This design was run with modified .lib files in place of the original ASAP7 PDK's. Gate delays, capacitances and power were changed (see the excerpt below), so these are not the results of the original ASAP7. The PDK's .lef, .gds and wire RC files are unchanged.

## src/rtl/memory_arbiter_pkg.sv

```systemverilog
// Shared port identifiers and the tag type for the memory arbiter.
// The tag records which requester a read belongs to while it is in flight.
package memory_arbiter_pkg;
  typedef logic port_tag_t;
  localparam port_tag_t PORT_CPU = 1'b0;
  localparam port_tag_t PORT_DMA = 1'b1;
endpackage

```

## src/rtl/memory_arbiter_rr_arb2.sv

```systemverilog
// Two-way round-robin arbiter with a last-grant pointer.
// Grants are forced off while reset is held.
module rr_arb2 (
  input  logic       CLK,
  input  logic       RSTb,
  input  logic [1:0] req,
  output logic [1:0] gnt
);
  import memory_arbiter_pkg::*;

  port_tag_t r_last;

  always_comb begin
    gnt = 2'b00;
    if (RSTb) begin
      case (req)
        2'b01:   gnt = 2'b01;
        2'b10:   gnt = 2'b10;
        2'b11:   gnt = (r_last == PORT_CPU) ? 2'b10 : 2'b01;
        default: gnt = 2'b00;
      endcase
    end
  end

  // Pointing at DMA after reset hands the first tie to the CPU.
  always_ff @(posedge CLK) begin
    if (!RSTb)       r_last <= PORT_DMA;
    else if (gnt[1]) r_last <= PORT_DMA;
    else if (gnt[0]) r_last <= PORT_CPU;
  end
endmodule

```

## src/rtl/memory_arbiter.sv

```systemverilog
// Two-port front end for a single-port synchronous RAM: arbitrates, registers
// the winning access onto the RAM bus and returns read data with a valid pulse.
module memory_arbiter #(
  parameter int BITS         = 16,
  parameter int ADDRESS_BITS = 16
) (
  input  logic                    CLK,
  input  logic                    RSTb,
  input  logic                    REQ0,
  input  logic                    WR0,
  input  logic [ADDRESS_BITS-1:0] ADDR0,
  input  logic [BITS-1:0]         WDATA0,
  output logic                    GNT0,
  output logic                    RVALID0,
  output logic [BITS-1:0]         RDATA0,
  input  logic                    REQ1,
  input  logic                    WR1,
  input  logic [ADDRESS_BITS-1:0] ADDR1,
  input  logic [BITS-1:0]         WDATA1,
  output logic                    GNT1,
  output logic                    RVALID1,
  output logic [BITS-1:0]         RDATA1,
  output logic [ADDRESS_BITS-1:0] MEM_ADDRESS,
  output logic [BITS-1:0]         MEM_DATA_IN,
  output logic                    MEM_WRb,
  input  logic [BITS-1:0]         MEM_DATA_OUT
);
  import memory_arbiter_pkg::*;

  logic [1:0]              w_gnt;
  logic                    w_any;
  port_tag_t               w_sel;
  logic                    w_wr;
  logic [ADDRESS_BITS-1:0] w_addr;
  logic [BITS-1:0]         w_wdata;

  logic [ADDRESS_BITS-1:0] r_mem_addr;
  logic [BITS-1:0]         r_mem_din;
  logic                    r_mem_wrb;
  logic                    r_s1_vld;
  port_tag_t               r_s1_tag;
  logic                    r_s2_vld;
  port_tag_t               r_s2_tag;

  rr_arb2 u_arb (
    .CLK  (CLK),
    .RSTb (RSTb),
    .req  ({REQ1, REQ0}),
    .gnt  (w_gnt)
  );

  assign GNT0  = w_gnt[0];
  assign GNT1  = w_gnt[1];
  assign w_any = |w_gnt;
  assign w_sel = w_gnt[1] ? PORT_DMA : PORT_CPU;

  assign w_wr    = (w_sel == PORT_DMA) ? WR1    : WR0;
  assign w_addr  = (w_sel == PORT_DMA) ? ADDR1  : ADDR0;
  assign w_wdata = (w_sel == PORT_DMA) ? WDATA1 : WDATA0;

  // Address/data hold when idle; only the write strobe is forced inactive.
  always_ff @(posedge CLK) begin
    if (!RSTb) begin
      r_mem_addr <= '0;
      r_mem_din  <= '0;
      r_mem_wrb  <= 1'b1;
      r_s1_vld   <= 1'b0;
      r_s1_tag   <= PORT_CPU;
      r_s2_vld   <= 1'b0;
      r_s2_tag   <= PORT_CPU;
    end else begin
      if (w_any) begin
        r_mem_addr <= w_addr;
        r_mem_din  <= w_wdata;
        r_mem_wrb  <= ~w_wr;
      end else begin
        r_mem_wrb  <= 1'b1;
      end
      r_s1_vld <= w_any & ~w_wr;
      r_s1_tag <= w_sel;
      r_s2_vld <= r_s1_vld;
      r_s2_tag <= r_s1_tag;
    end
  end

  assign MEM_ADDRESS = r_mem_addr;
  assign MEM_DATA_IN = r_mem_din;
  assign MEM_WRb     = r_mem_wrb;

  // RAM output register lines up with stage 2, so data passes straight through.
  assign RVALID0 = r_s2_vld & (r_s2_tag == PORT_CPU);
  assign RVALID1 = r_s2_vld & (r_s2_tag == PORT_DMA);
  assign RDATA0  = MEM_DATA_OUT;
  assign RDATA1  = MEM_DATA_OUT;
endmodule

```

## config.mk

```make
export PLATFORM = asap7
export DESIGN_NAME = memory_arbiter
export DESIGN_NICKNAME = d
export VERILOG_FILES = /design/src/rtl/memory_arbiter_pkg.sv /design/src/rtl/memory_arbiter_rr_arb2.sv /design/src/rtl/memory_arbiter.sv
export SDC_FILE = /design/constraint.sdc
export NUM_CORES = 1
export LEC_CHECK = 0
export BC_NLDM_LIB_FILES = /design/modified/asap7sc7p5t_AO_RVT_FF_nldm_211120.lib /design/modified/asap7sc7p5t_INVBUF_RVT_FF_nldm_220122.lib /design/modified/asap7sc7p5t_OA_RVT_FF_nldm_211120.lib /design/modified/asap7sc7p5t_SIMPLE_RVT_FF_nldm_211120.lib /design/modified/asap7sc7p5t_SEQ_RVT_FF_nldm_220123.lib
export BUFFER_PORTS_ARGS = -buffer_cell BUFx2_ASAP7_75t_R
export CAP_MARGIN = 20
export CORE_MARGIN = 1
export CORE_UTILIZATION = 42
export CORNER = BC
export DETAILED_ROUTE_END_ITERATION = 7
export GPL_TIMING_DRIVEN = 0
export MAX_ROUTING_LAYER = M5
export PLACE_DENSITY = 0.89
export RECOVER_POWER = 100
export SYNTH_ARGS = -nofsm -noshare
export SYNTH_HDL_FRONTEND = slang
export SYNTH_SLANG_ARGS = --single-unit
```

## constraint.sdc

```tcl
# times in ps, capacitances in fF
create_clock -name CLK -period 250 [get_ports CLK]
set_clock_uncertainty 15 [all_clocks]
set_input_delay 50 -clock CLK [delete_from_list [all_inputs] [get_ports CLK]]
set_output_delay 50 -clock CLK [all_outputs]
set_load 10 [all_outputs]
```

## asap7_excerpts/config.mk

```make
# Excerpt of asap7/config.mk
# A value set with ?= is a default, which the design's own settings replace.
export DONT_USE_CELLS          = *x1p*_ASAP7* *xp*_ASAP7*
export DONT_USE_CELLS          += SDF* ICG*
export MIN_ROUTING_LAYER       ?= M2
export MIN_CLK_ROUTING_LAYER   ?= M4
export MAX_ROUTING_LAYER       ?= M7
```

## asap7_excerpts/tech.lef

```lef
# Excerpt of asap7/lef/asap7_tech_1x_201209.lef
LAYER M1
  TYPE ROUTING ;
  DIRECTION VERTICAL ;
  PITCH 0.036 ;
  WIDTH 0.018 ;
END M1
LAYER M2
  TYPE ROUTING ;
  DIRECTION HORIZONTAL ;
  WIDTH 0.018 ;
  PITCH 0.045 0.036 ;
END M2
LAYER M3
  TYPE ROUTING ;
  DIRECTION VERTICAL ;
  PITCH 0.036 ;
  WIDTH 0.018 ;
END M3
LAYER M4
  TYPE ROUTING ;
  DIRECTION HORIZONTAL ;
  PITCH 0.048 ;
  WIDTH 0.024 ;
END M4
LAYER M5
  TYPE ROUTING ;
  DIRECTION VERTICAL ;
  PITCH 0.048 ;
  WIDTH 0.024 ;
END M5
LAYER M6
  TYPE ROUTING ;
  DIRECTION HORIZONTAL ;
  PITCH 0.064 ;
  WIDTH 0.032 ;
END M6
LAYER M7
  TYPE ROUTING ;
  DIRECTION VERTICAL ;
  PITCH 0.064 ;
  WIDTH 0.032 ;
  TYPE ROUTING ;
  DIRECTION VERTICAL ;
END M7
# Excerpt of asap7/lef/asap7sc7p5t_28_R_1x_220121a.lef
SITE asap7sc7p5t
  CLASS CORE ;
  SIZE 0.054 BY 0.270 ;
END asap7sc7p5t
```

## asap7_excerpts/setRC.tcl

```tcl
# Excerpt of asap7/setRC.tcl
# Resistance in kohm and capacitance in fF, per um of wire. Final timing uses extracted values instead.
set_layer_rc -layer M2 -resistance 4.62311E-02 -capacitance 1.84542E-01
set_layer_rc -layer M3 -resistance 3.63251E-02 -capacitance 1.53955E-01
set_layer_rc -layer M4 -resistance 2.03083E-02 -capacitance 1.89434E-01
set_layer_rc -layer M5 -resistance 1.93005E-02 -capacitance 1.71593E-01
set_layer_rc -layer M6 -resistance 1.18619E-02 -capacitance 1.76146E-01
set_layer_rc -layer M7 -resistance 1.25311E-02 -capacitance 1.47030E-01
set_wire_rc -signal -resistance 3.23151E-02 -capacitance 1.73323E-01
set_wire_rc -clock -resistance 5.13971E-02 -capacitance 1.44549E-01
```

## asap7_excerpts/modified/cells.lib

```liberty
/* Modified .lib (not the original ASAP7 values) */
/* An excerpt, not the whole library; the values are the modified ones that the flow read. It holds,
   for a selection of cell families, the type with the most instances after synthesis (run 1). It
   also covers part of the worst setup path after layout (run 1). Some of that path's arcs have
   their delay table, with only the index points near the path's slews and loads. Further tables are
   examples, with their first few index points only. Units and nominal conditions, the same in each
   file, are given once. Other cells, attributes and tables are omitted. */
/* /design/modified/asap7sc7p5t_AO_RVT_FF_nldm_211120.lib (modified) */
library (asap7sc7p5t_AO_RVT_FF_nldm_211120) {
  delay_model : table_lookup;
  capacitive_load_unit (1,ff);
  leakage_power_unit : "1pW";
  time_unit : "1ps";
  voltage_unit : "1V";
  nom_voltage : 0.77;
  lu_table_template (delay_template_7x7_x1) {
    variable_1 : input_net_transition;
    variable_2 : total_output_net_capacitance;
  }
  power_lut_template (power_template_7x7_x1) {
    variable_1 : input_transition_time;
    variable_2 : total_output_net_capacitance;
  }
  cell (AO221x1_ASAP7_75t_R) {
    area : 0.1458;
    leakage_power () {
      value : 108.688;
    }
    pin (Y) {
      direction : output;
      function : "(A1 * A2) + (B1 * B2) + (C)";
      timing () {
        related_pin : "A1";
        timing_sense : positive_unate;
        timing_type : combinational;
        cell_rise (delay_template_7x7_x1) {
          index_1 ("5, 10, 20");
          index_2 ("0.72, 1.44, 2.88");
          values ( \
            "21.2881, 24.02, 28.7147", \
            "22.7194, 25.455, 30.1636", \
            "25.9655, 28.6904, 33.3831" \
          );
        }
      }
      internal_power () {
        related_pin : "C";
        when : "(!A1 * !A2 * !B1 * !B2)";
        rise_power (power_template_7x7_x1) {
          index_1 ("5, 10, 20");
          index_2 ("0.72, 1.44, 2.88");
          values ( \
            "0.0978597, 0.10178, 0.106135", \
            "0.0949888, 0.0987255, 0.102153", \
            "0.0919995, 0.0936679, 0.0972419" \
          );
        }
      }
    }
    pin (A1) {
      direction : input;
      capacitance : 0.582082;
    }
    pin (A2) {
      direction : input;
      capacitance : 0.544135;
    }
    pin (B1) {
      direction : input;
      capacitance : 0.633183;
    }
    pin (B2) {
      direction : input;
      capacitance : 0.59672;
    }
    pin (C) {
      direction : input;
      capacitance : 0.593197;
    }
  }
}
/* /design/modified/asap7sc7p5t_INVBUF_RVT_FF_nldm_220122.lib (modified) */
library (asap7sc7p5t_INVBUF_RVT_FF_nldm_211120) {
  lu_table_template (delay_template_7x7_x1) {
    variable_1 : input_net_transition;
    variable_2 : total_output_net_capacitance;
  }
  cell (BUFx2_ASAP7_75t_R) {
    area : 0.0729;
    leakage_power () {
      value : 98.2858;
    }
    pin (Y) {
      direction : output;
      function : "A";
    }
    pin (A) {
      direction : input;
      capacitance : 0.744384;
    }
  }
  cell (BUFx3_ASAP7_75t_R) {
    area : 0.08748;
    pin (Y) {
      direction : output;
      function : "A";
      timing () {
        related_pin : "A";
        timing_sense : positive_unate;
        timing_type : combinational;
        cell_rise (delay_template_7x7_x1) {
          index_1 ("10, 20");
          index_2 ("1.44, 2.88");
          values ( \
            "17.3287, 19.5064", \
            "20.8897, 23.0934" \
          );
        }
      }
    }
    pin (A) {
      direction : input;
      capacitance : 0.894632;
    }
  }
  cell (BUFx6f_ASAP7_75t_R) {
    area : 0.1458;
    pin (Y) {
      direction : output;
      function : "A";
      timing () {
        related_pin : "A";
        timing_sense : positive_unate;
        timing_type : combinational;
        cell_fall (delay_template_7x7_x1) {
          index_1 ("10, 20");
          index_2 ("5.76, 11.52, 23.04");
          values ( \
            "19.779, 23.4234, 29.8282", \
            "23.8718, 27.4494, 33.8506" \
          );
        }
      }
    }
    pin (A) {
      direction : input;
      capacitance : 1.71978;
    }
  }
  cell (INVx1_ASAP7_75t_R) {
    area : 0.04374;
    leakage_power () {
      value : 60.34;
    }
    pin (Y) {
      direction : output;
      function : "!A";
    }
    pin (A) {
      direction : input;
      capacitance : 0.806785;
    }
  }
  cell (INVx2_ASAP7_75t_R) {
    area : 0.05832;
    pin (Y) {
      direction : output;
      function : "!A";
      timing () {
        related_pin : "A";
        timing_sense : negative_unate;
        timing_type : combinational;
        cell_fall (delay_template_7x7_x1) {
          index_1 ("10, 20");
          index_2 ("1.44, 2.88");
          values ( \
            "5.75657, 7.93127", \
            "7.23868, 10.141" \
          );
        }
      }
    }
    pin (A) {
      direction : input;
      capacitance : 1.55813;
    }
  }
}
/* /design/modified/asap7sc7p5t_OA_RVT_FF_nldm_211120.lib (modified) */
library (asap7sc7p5t_OA_RVT_FF_nldm_211120) {
  lu_table_template (delay_template_7x7_x1) {
    variable_1 : input_net_transition;
    variable_2 : total_output_net_capacitance;
  }
  cell (OA211x2_ASAP7_75t_R) {
    area : 0.11664;
    leakage_power () {
      value : 216.444;
    }
    pin (Y) {
      direction : output;
      function : "(A1 * B * C) + (A2 * B * C)";
      timing () {
        related_pin : "A2";
        timing_sense : positive_unate;
        timing_type : combinational;
        cell_fall (delay_template_7x7_x1) {
          index_1 ("5, 10");
          index_2 ("1.44, 2.88");
          values ( \
            "28.4952, 32.0756", \
            "30.1536, 33.7198" \
          );
        }
      }
    }
    pin (A1) {
      direction : input;
      capacitance : 0.541166;
    }
    pin (A2) {
      direction : input;
      capacitance : 0.570419;
    }
    pin (B) {
      direction : input;
      capacitance : 0.437017;
    }
    pin (C) {
      direction : input;
      capacitance : 0.447261;
    }
  }
}
/* /design/modified/asap7sc7p5t_SIMPLE_RVT_FF_nldm_211120.lib (modified) */
library (asap7sc7p5t_SIMPLE_RVT_FF_nldm_250407) {
  lu_table_template (delay_template_7x7) {
    variable_1 : input_net_transition;
    variable_2 : total_output_net_capacitance;
  }
  power_lut_template (power_template_7x7) {
    variable_1 : input_transition_time;
    variable_2 : total_output_net_capacitance;
  }
  cell (AND4x1_ASAP7_75t_R) {
    area : 0.10206;
    cell_leakage_power : 60.2405;
    leakage_power () {
      value : 60.2405;
    }
    pin (Y) {
      direction : output;
      function : "(A * B * C * D)";
      timing () {
        related_pin : "A";
        timing_sense : positive_unate;
        timing_type : combinational;
        cell_rise (delay_template_7x7) {
          index_1 ("5, 10, 20");
          index_2 ("0.72, 1.44");
          values ( \
            "14.0854, 16.2205", \
            "14.942, 17.0762", \
            "16.8595, 18.984" \
          );
        }
      }
      internal_power () {
        related_pin : "D";
        rise_power (power_template_7x7) {
          index_1 ("5, 10, 20");
          index_2 ("0.72, 1.44");
          values ( \
            "0.218615, 0.222757", \
            "0.212997, 0.217059", \
            "0.207036, 0.210544" \
          );
        }
      }
    }
    pin (A) {
      direction : input;
      capacitance : 0.795684;
    }
    pin (B) {
      direction : input;
      capacitance : 0.742769;
    }
    pin (C) {
      direction : input;
      capacitance : 0.740654;
    }
    pin (D) {
      direction : input;
      capacitance : 0.762368;
    }
  }
  cell (NAND2x1_ASAP7_75t_R) {
    area : 0.08748;
    cell_leakage_power : 146.776;
    leakage_power () {
      value : 146.776;
    }
    pin (Y) {
      direction : output;
      function : "(!A) + (!B)";
      timing () {
        related_pin : "A";
        timing_sense : negative_unate;
        timing_type : combinational;
        cell_rise (delay_template_7x7) {
          index_1 ("5, 10, 20");
          index_2 ("0.72, 1.44");
          values ( \
            "8.29779, 10.4402", \
            "10.0516, 12.2068", \
            "13.1549, 15.7193" \
          );
        }
      }
    }
    pin (A) {
      direction : input;
      capacitance : 1.20846;
    }
    pin (B) {
      direction : input;
      capacitance : 1.21022;
    }
  }
  cell (NOR2x1_ASAP7_75t_R) {
    area : 0.08748;
    cell_leakage_power : 82.5712;
    leakage_power () {
      value : 82.5712;
    }
    pin (Y) {
      direction : output;
      function : "(!A * !B)";
      timing () {
        related_pin : "A";
        timing_sense : negative_unate;
        timing_type : combinational;
        cell_rise (delay_template_7x7) {
          index_1 ("5, 10");
          index_2 ("0.72, 1.44, 2.88");
          values ( \
            "8.78647, 11.2328, 16.0174", \
            "10.3647, 12.8891, 17.6977" \
          );
        }
      }
    }
    pin (A) {
      direction : input;
      capacitance : 1.12212;
    }
    pin (B) {
      direction : input;
      capacitance : 1.13732;
    }
  }
  cell (OR2x2_ASAP7_75t_R) {
    area : 0.08748;
    cell_leakage_power : 169.81;
    leakage_power () {
      value : 169.81;
    }
    pin (Y) {
      direction : output;
      function : "(A) + (B)";
      timing () {
        related_pin : "A";
        timing_sense : positive_unate;
        timing_type : combinational;
        cell_rise (delay_template_7x7) {
          index_1 ("5, 10");
          index_2 ("1.44, 2.88");
          values ( \
            "11.2841, 13.1448", \
            "12.5171, 14.3729" \
          );
        }
      }
    }
    pin (A) {
      direction : input;
      capacitance : 0.729131;
    }
    pin (B) {
      direction : input;
      capacitance : 0.726493;
    }
  }
}
/* /design/modified/asap7sc7p5t_SEQ_RVT_FF_nldm_220123.lib (modified) */
library (asap7sc7p5t_SEQ_RVT_FF_nldm_220123) {
  lu_table_template (delay_template_7x7) {
    variable_1 : input_net_transition;
    variable_2 : total_output_net_capacitance;
  }
  power_lut_template (passive_power_template_7x1) {
    variable_1 : input_transition_time;
  }
  cell (DFFHQNx1_ASAP7_75t_R) {
    area : 0.2916;
    leakage_power () {
      value : 299.889;
    }
    pin (QN) {
      direction : output;
      function : "IQN";
      timing () {
        related_pin : "CLK";
        timing_sense : non_unate;
        timing_type : rising_edge;
        cell_rise (delay_template_7x7) {
          index_1 ("10, 20, 40, 80");
          index_2 ("1.44, 2.88");
          values ( \
            "32.4402, 37.0206", \
            "34.629, 39.2034", \
            "37.747, 42.3198", \
            "41.7989, 46.3726" \
          );
        }
      }
    }
    pin (CLK) {
      direction : input;
      capacitance : 0.694273;
      internal_power () {
        when : "(!D * !QN)";
        fall_power (passive_power_template_7x1) {
          index_1 ("5, 10");
          values ( \
            "0.722639, 0.716806" \
          );
        }
      }
    }
    pin (D) {
      direction : input;
      capacitance : 0.826395;
    }
    ff (IQN,IQNN) {
      clocked_on : "CLK";
      next_state : "!D";
    }
  }
}
```

The following results are with the modified .lib, not the original.
-- The excerpt's cells in the synthesized netlist (run 1)
- cells by type (cell ; count ; area of all instances (um^2)):
    BUFx2 ; 43 ; 3.135
    INVx1 ; 39 ; 1.706
    DFFHQNx1 ; 38 ; 11.081
    AND4x1 ; 33 ; 3.368
    AO221x1 ; 32 ; 4.666
    NAND2x1 ; 4 ; 0.350
    NOR2x1 ; 4 ; 0.350
    BUFx3 ; 3 ; 0.262
    BUFx6f ; 1 ; 0.146
    OA211x2 ; 1 ; 0.117
    OR2x2 ; 1 ; 0.087
    types not in the excerpt (6) ; 7 ; 0.744
    all cells ; 206 ; 26.011

-- Worst setup path after layout (run 1), arc by arc
Loads are pin plus wire capacitance. Wire resistance can move a delay away from a plain table lookup.
- path type: register -> output
- clock arrival at the launching flip-flop: 55.1 ps
- arc by arc (cell ; arc ; edge in and out ; wire delay to the input (ps) ; slew at the input (ps) ; load (fF) ; arc delay (ps)):
    DFFHQNx1 ; CLK->QN ; rise->rise ; 0.0 ; 37.2 ; 2.12 ; 39.4
    BUFx3 ; A->Y ; rise->rise ; 0.1 ; 18.2 ; 2.83 ; 22.3
    INVx2 ; A->Y ; rise->fall ; 0.4 ; 12.3 ; 1.71 ; 6.5
    OA211x2 ; A2->Y ; fall->fall ; 0.1 ; 7.6 ; 1.87 ; 30.4
    BUFx6f ; A->Y ; fall->fall ; 0.2 ; 15.8 ; 10.23 ; 24.5
- arrival: 179.8 ps
- required time: 185.0 ps
- path slack: 5.2 ps

The following results are with the modified .lib, not the original.
==> results of run 1 <==
-- synthesized netlist by cell type (all sizes together) --
library cell,instances
NAND2,4
AND4,33
AND2,2
AO221,33
OA211,1
OR2,1
NOR2,4
DFFHQN,38
AO21,1
OAI21,1
INV,40
BUF,48
-- power by group --
| group | switching, mW | internal (mW) |
|---|---|---|
| clock network | 0.0875 | 0.0390 |
| registers | 0.00708 | 0.250 |
| logic | 0.169 | 0.0918 |
-- layer usage --
layer  share of wire  global-route usage
M4              0.14              0.0537
M7                 0                   -
M3              0.42               0.179
M2              0.32               0.182
M6                 0                   -
M5              0.11              0.0581
-- worst reg2reg max path, stage by stage (launching register included) --
cell      delay, ps
DFFHQNx1         39
OAI21x1          20
BUFx3            32
BUFx3            32
NAND2x1          19
AND4x1           18
BUFx2            18
-- layout by cell type, fill, tap and decap left out, drive strengths merged --
cell type  count
AND2           2
AND4          33
AO21           1
AO221         33
BUF          228
DFFHQN        38
INV           40
NAND2          4
NOR2           4
OA211          1
OAI21          1
OR2            1
-- metrics by stage --
stage | util | instance area (sq um) | setup slack [ps]
finish | 0.692 | 40.9 | 5.15
global route | 0.692 | 40.9 | -2.03
CTS | 0.661 | 39.1 | -0.0477
detailed placement | 0.636 | 37.6 | -24.7
global placement | 0.636 | 37.6 | -22.9
floorplan | - | 26.0 | 26.7
-- cells by family after synthesis --
family                 after synthesis  share of synthesized area
buffers and inverters               88                      0.210
and+or+nand+nor                     44                      0.166
DFF                                 38                      0.426
AOI/OAI and AO/OA                   36                      0.198
-- registers in the layout, indices dropped and copies added, names as in the netlist --
| name | count |
|---|---|
| r_s1_vld | 1 |
| MEM_WRb | 1 |
| u_arb.r_last | 1 |
| r_s2_tag | 1 |
| MEM_ADDRESS | 16 |
| MEM_DATA_IN | 16 |
| r_s2_vld | 1 |
| r_s1_tag | 1 |
-- final timing paths --
| path | slack, ps | endpoint | cells past startpoint |
|---|---|---|---|
| max | 5 | GNT0 | 4 |
| min | 5 | MEM_ADDRESS[4] | 2 |
| max reg2reg | 52 | r_s1_vld | 6 |
| min reg2reg | 19 | r_s2_tag | 1 |
-- repair_timing --
| action | 4_1_cts | 5_1_grt |
|---|---|---|
| setup buffers | 2 | 2 |
| resized for setup | 6 | 1 |
| hold endpoints to repair | 10 | 22 |
| pin swaps | 1 | 1 |
| setup endpoints to repair | 1 | 1 |
| hold buffers | 11 | 22 |
-- final cells by class --
cell class | count | share of cell area
flip-flops and latches | 38 | 0.271
clock buffers | 7 | 0.0125
plain buffers | 47 | 0.0865
multi-input cells | 80 | 0.231
inverters | 40 | 0.0442
well taps | 56 | 0.0399
repair buffers | 174 | 0.315
==> qor.yml, run 1 <==
synth_area_leader_cell: "DFFHQNx1"
cts_tree: "done"
fp.dieArea_sq_um: 97.4
min_path_type: "primary input to register"
grt_max_degree: 17
fin_cells: 442
finalWeightedCongestion: 0.597
fin_crit_ps: 245
final_nets: 472
critPathLaunchType: "register"
m3WireLength_um: 341
critPathMaxFanout: 2
hpwl_um: 612
synth_nets: 292
fp.coreArea_sq_um: 59.2
drtIter0Drc: 84
cts_made_buffers: 5
slew_viol_final: 0
synth-seq-cells: 38
chipWidth_um: 9.87
finalWirelength_um: 804
synth_top_area_share: 0.426
multi_input_area_sq_um: 9.48
grt.overflow.total: 0
tightest_slew_ps: 47.8
rows: 28
start_util: 0.439
clockBufferDepth: 2
grt_pass1_vias: 2595
hp-start: "ADDR1[4]"
dr.pass1.iters: 4
synthTopCellsByArea: "DFFHQNx1 43%, AO221x1 18%, AND4x1 13%"
avgSynthCellArea_sq_um: 0.126
p_leak_nw: 32.2
drive_gt1_frac: 0.609
ir_worst_vdd_v: 0.00379
io_pins: 155
cpMaxStageDelayCell: "DFFHQNx1"
synthCells: 206
regArea_sq_um: 11.1
n_antenna_cell: 0
crit_start: "u_arb.r_last"
ys_seq_area_frac: 0.426
die_h_um: 9.87
critPathRequiredTime_ps: 185
r2r_start: "u_arb.r_last"
syn_to_final_growth_pct: 57.4
crit_arrival_ps: 180
rsz0062_at_grt: "yes"
max_stage_delay_ps: 39
wl_m2_um: 260
pwr_density_cell_nw_per_um2: 15700
clk_pin_slew_ps: 37
num_vias: 2756
drc: 0
synth_warnings: 1
ant_nets: 0
crit_chain: "BUFx3 > INVx2 > OA211x2 > BUFx6f"
synth_cell_types: 17
h-tree-depth: 2
grt_pass1_wl_um: 1180
tns_ps: 0
wire_per_inst_um: 1.82
hold_viol: 0
worstSkewPairLatency_ps: 55
end_kind: "output port"
total_power_mw: 0.644
cp_num_buf_inv: 3
portBuffers: 137
wl_m4_um: 112
critical_path_class: "register to output port"
track_usage: 0.124
avgViaCountPerCell: 6.24
cts.sinks: 38
status: "completed"
maxCapViolCount: 0
finalSetupViolations: 0
syn_area_sq_um: 26.0
dpl.cell_count: 399
fillers: 287
cp_top_family: "buffers and inverters"
fmax_mhz: 4080
cts_root_buf: "BUFx2"
slew-limit-headroom: 0.851
whs_ps: 5.18
period_share: 0.979
(Power assumes the default switching activity.)
==> inputs of run 2 (changes only) <==
- CORE_UTILIZATION: 42 -> 44
- SYNTH_HIERARCHICAL: unset -> 1
- SYNTH_MINIMUM_KEEP_SIZE: unset -> 0
The following results are with the modified .lib, not the original.
==> qor.yml, run 2 <==
clockBufferDepth: 2
num_vias: 2728
cts_made_buffers: 5
finalWeightedCongestion: 0.554
final_common_cell: "BUFx2"
ir_worst_vdd_v: 0.00381
synth_warnings: 33
grt_max_degree: 14
p_leak_nw: 40.8
crit_arrival_ps: 181
fin_crit_ps: 246
slew-limit-headroom: 0.809
critical_path_class: "register to output port"
clk_pin_slew_ps: 48
synth_nets: 358
fin_cells: 484
dpl_cell_area_sq_um: 42.2
syn_area_sq_um: 30.3
start_util: 0.453
n_antenna_cell: 0
critPathMaxFanout: 4
synth.most_common_cell: "OA21x2"
cts_root_buf: "BUFx2"
netlist_top_cells_count: "65 x OA21x2, 42 x BUFx2, 40 x INVx1"
io_pins: 155
maxCapViolCount: 0
grt_pass1_vias: 2727
swShare: 0.418
period_share: 0.982
slew_viol_final: 0
syn_to_final_growth_pct: 42.8
track_usage: 0.118
worstRegToRegCells: 6
min_path_type: "primary input to register"
fp.coreArea_sq_um: 66.9
p_clk_frac: 0.222
whs_path_depth: 3
total_power_mw: 0.678
wl_m2_um: 289
h-tree-depth: 2
chipWidth_um: 10.3
grt.overflow.total: 0
hold_viol: 0
layout_common_cells: "191 x BUFx2, 65 x OA21x2, 40 x INVx1, 38 x DFFHQNx1, 34 x NOR2x1"
cellInternalPower_mw: 0.395
ys_seq_area_frac: 0.365
synthTopCellsByArea: "DFFHQNx1 37%, OA21x2 22%, BUFx2 10%"
grt_pass1_wl_um: 1250
status: "completed"
synthCells: 272
cts.sinks: 38
synth_cell_types: 13
critPathRequiredTime_ps: 185
pwr-share-comb: 0.391
ant_nets: 0
synth_flop_cell: "DFFHQNx1"
drive_gt1_frac: 0.651
p_sw_mw: 0.283
finalWirelength_um: 787
fin_area_sq_um: 43.3
hpwl_um: 643
die_h_um: 10.3
wire_per_inst_um: 1.63
postSynth.asyncResetShare: 0
dpl.cell_count: 470
cts_tree: "done"
critPathLaunchType: "register"
dr.pass1.iters: 3
drc: 0
end_kind: "output port"
portBuffers: 138
m3WireLength_um: 333
synth-seq-cells: 38
avgViaCountPerCell: 5.64
fmax_mhz: 4070
cpMaxStageDelayCell: "DFFHQNx1"
wl_m4_um: 78
max_stage_delay_ps: 42
fp.dieArea_sq_um: 106
tightest_slew_ps: 61.2
rows: 30
synth_area_leader_cell: "DFFHQNx1"
pwr_density_cell_nw_per_um2: 15700
drtIter0Drc: 34
rsz0062_at_grt: "yes"
crit_chain: "INVx1 > OA211x2 > BUFx6f"
worstSkewPairLatency_ps: 60
whs_ps: 8.61
tns_ps: 0
final_nets: 509
avgSynthCellArea_sq_um: 0.112
seqPwrFrac: 0.387
finalSetupViolations: 0
synth_top_area_share: 0.365
[run 2: worst max-delay path: cells and delay by family (launching register included)]
kind | cells | cell delay (ps)
AO/OA/AOI/OAI | 1 | 39
flip-flops | 1 | 42
buffers and inverters | 2 | 39
[run 2: worst paths after layout]
check | endpoint | from | slack (ps)
setup / recovery | GNT0 | u_arb/r_last | 4
hold / removal | MEM_ADDRESS[15] | ADDR0[15] | 9
setup reg to reg | MEM_ADDRESS[14] | u_arb/r_last | 6
hold reg to reg | r_s2_tag | r_s1_tag | 22
[run 2: layout make-up]
type / instances / area (sq um)
Inverter: 41 / 1.81
Timing Repair Buffer: 144 / 10.6
Clock buffer: 5 / 0.365
Multi-Input combinational cell: 144 / 13.7
Buffer: 49 / 3.76
Fill cell: 387 / 23.6
Sequential cell: 38 / 11.1
Tap cell: 60 / 1.75
Clock inverter: 3 / 0.277
[run 2: logic make-up (layout without fill, tap and decap cells)]
logic type,count (synthesis),in the layout,share of synthesized area
compound gates,101,101,0.326
buf+inv,90,242,0.185
simple gates,43,43,0.124
flops,38,38,0.365
[run 2: layer usage]
layer,part of all wire,vias up,global-route usage
M4,0.099,89,0.0344
M5,0.11,0,0.0627
M1,-,1132,-
M7,0,-,-
M3,0.42,202,0.164
M6,0,0,-
M2,0.37,1305,0.187
[run 2: per-stage QoR]
step           utilization  worst slack [ps]
2_1_floorplan            -              6.43
3_3_place_gp         0.630             -8.43
3_5_place_dp         0.630             -10.6
4_1_cts              0.645             -2.68
5_1_grt              0.647            -0.295
6_report             0.647              4.45
[run 2: repair_timing]
| item | 4_1_cts | 5_1_grt |
|---|---|---|
| pin swaps | 0 | 1 |
| setup buffers | 0 | 2 |
| resized for setup | 3 | 2 |
| endpoints found under the setup margin | 2 | 2 |
| hold buffers | 4 | 0 |
| hold endpoints to repair | 2 | 0 |
[run 2: power by group through the flow]
stage                     clock [mW]  combinational (mW)  sequential, mW
final                          0.151               0.265           0.262
after global routing           0.157               0.273           0.264
after CTS                      0.151               0.266           0.262
after detailed placement           0               0.263           0.270
after global placement             0               0.261           0.269
after floorplan                    0               0.195           0.269
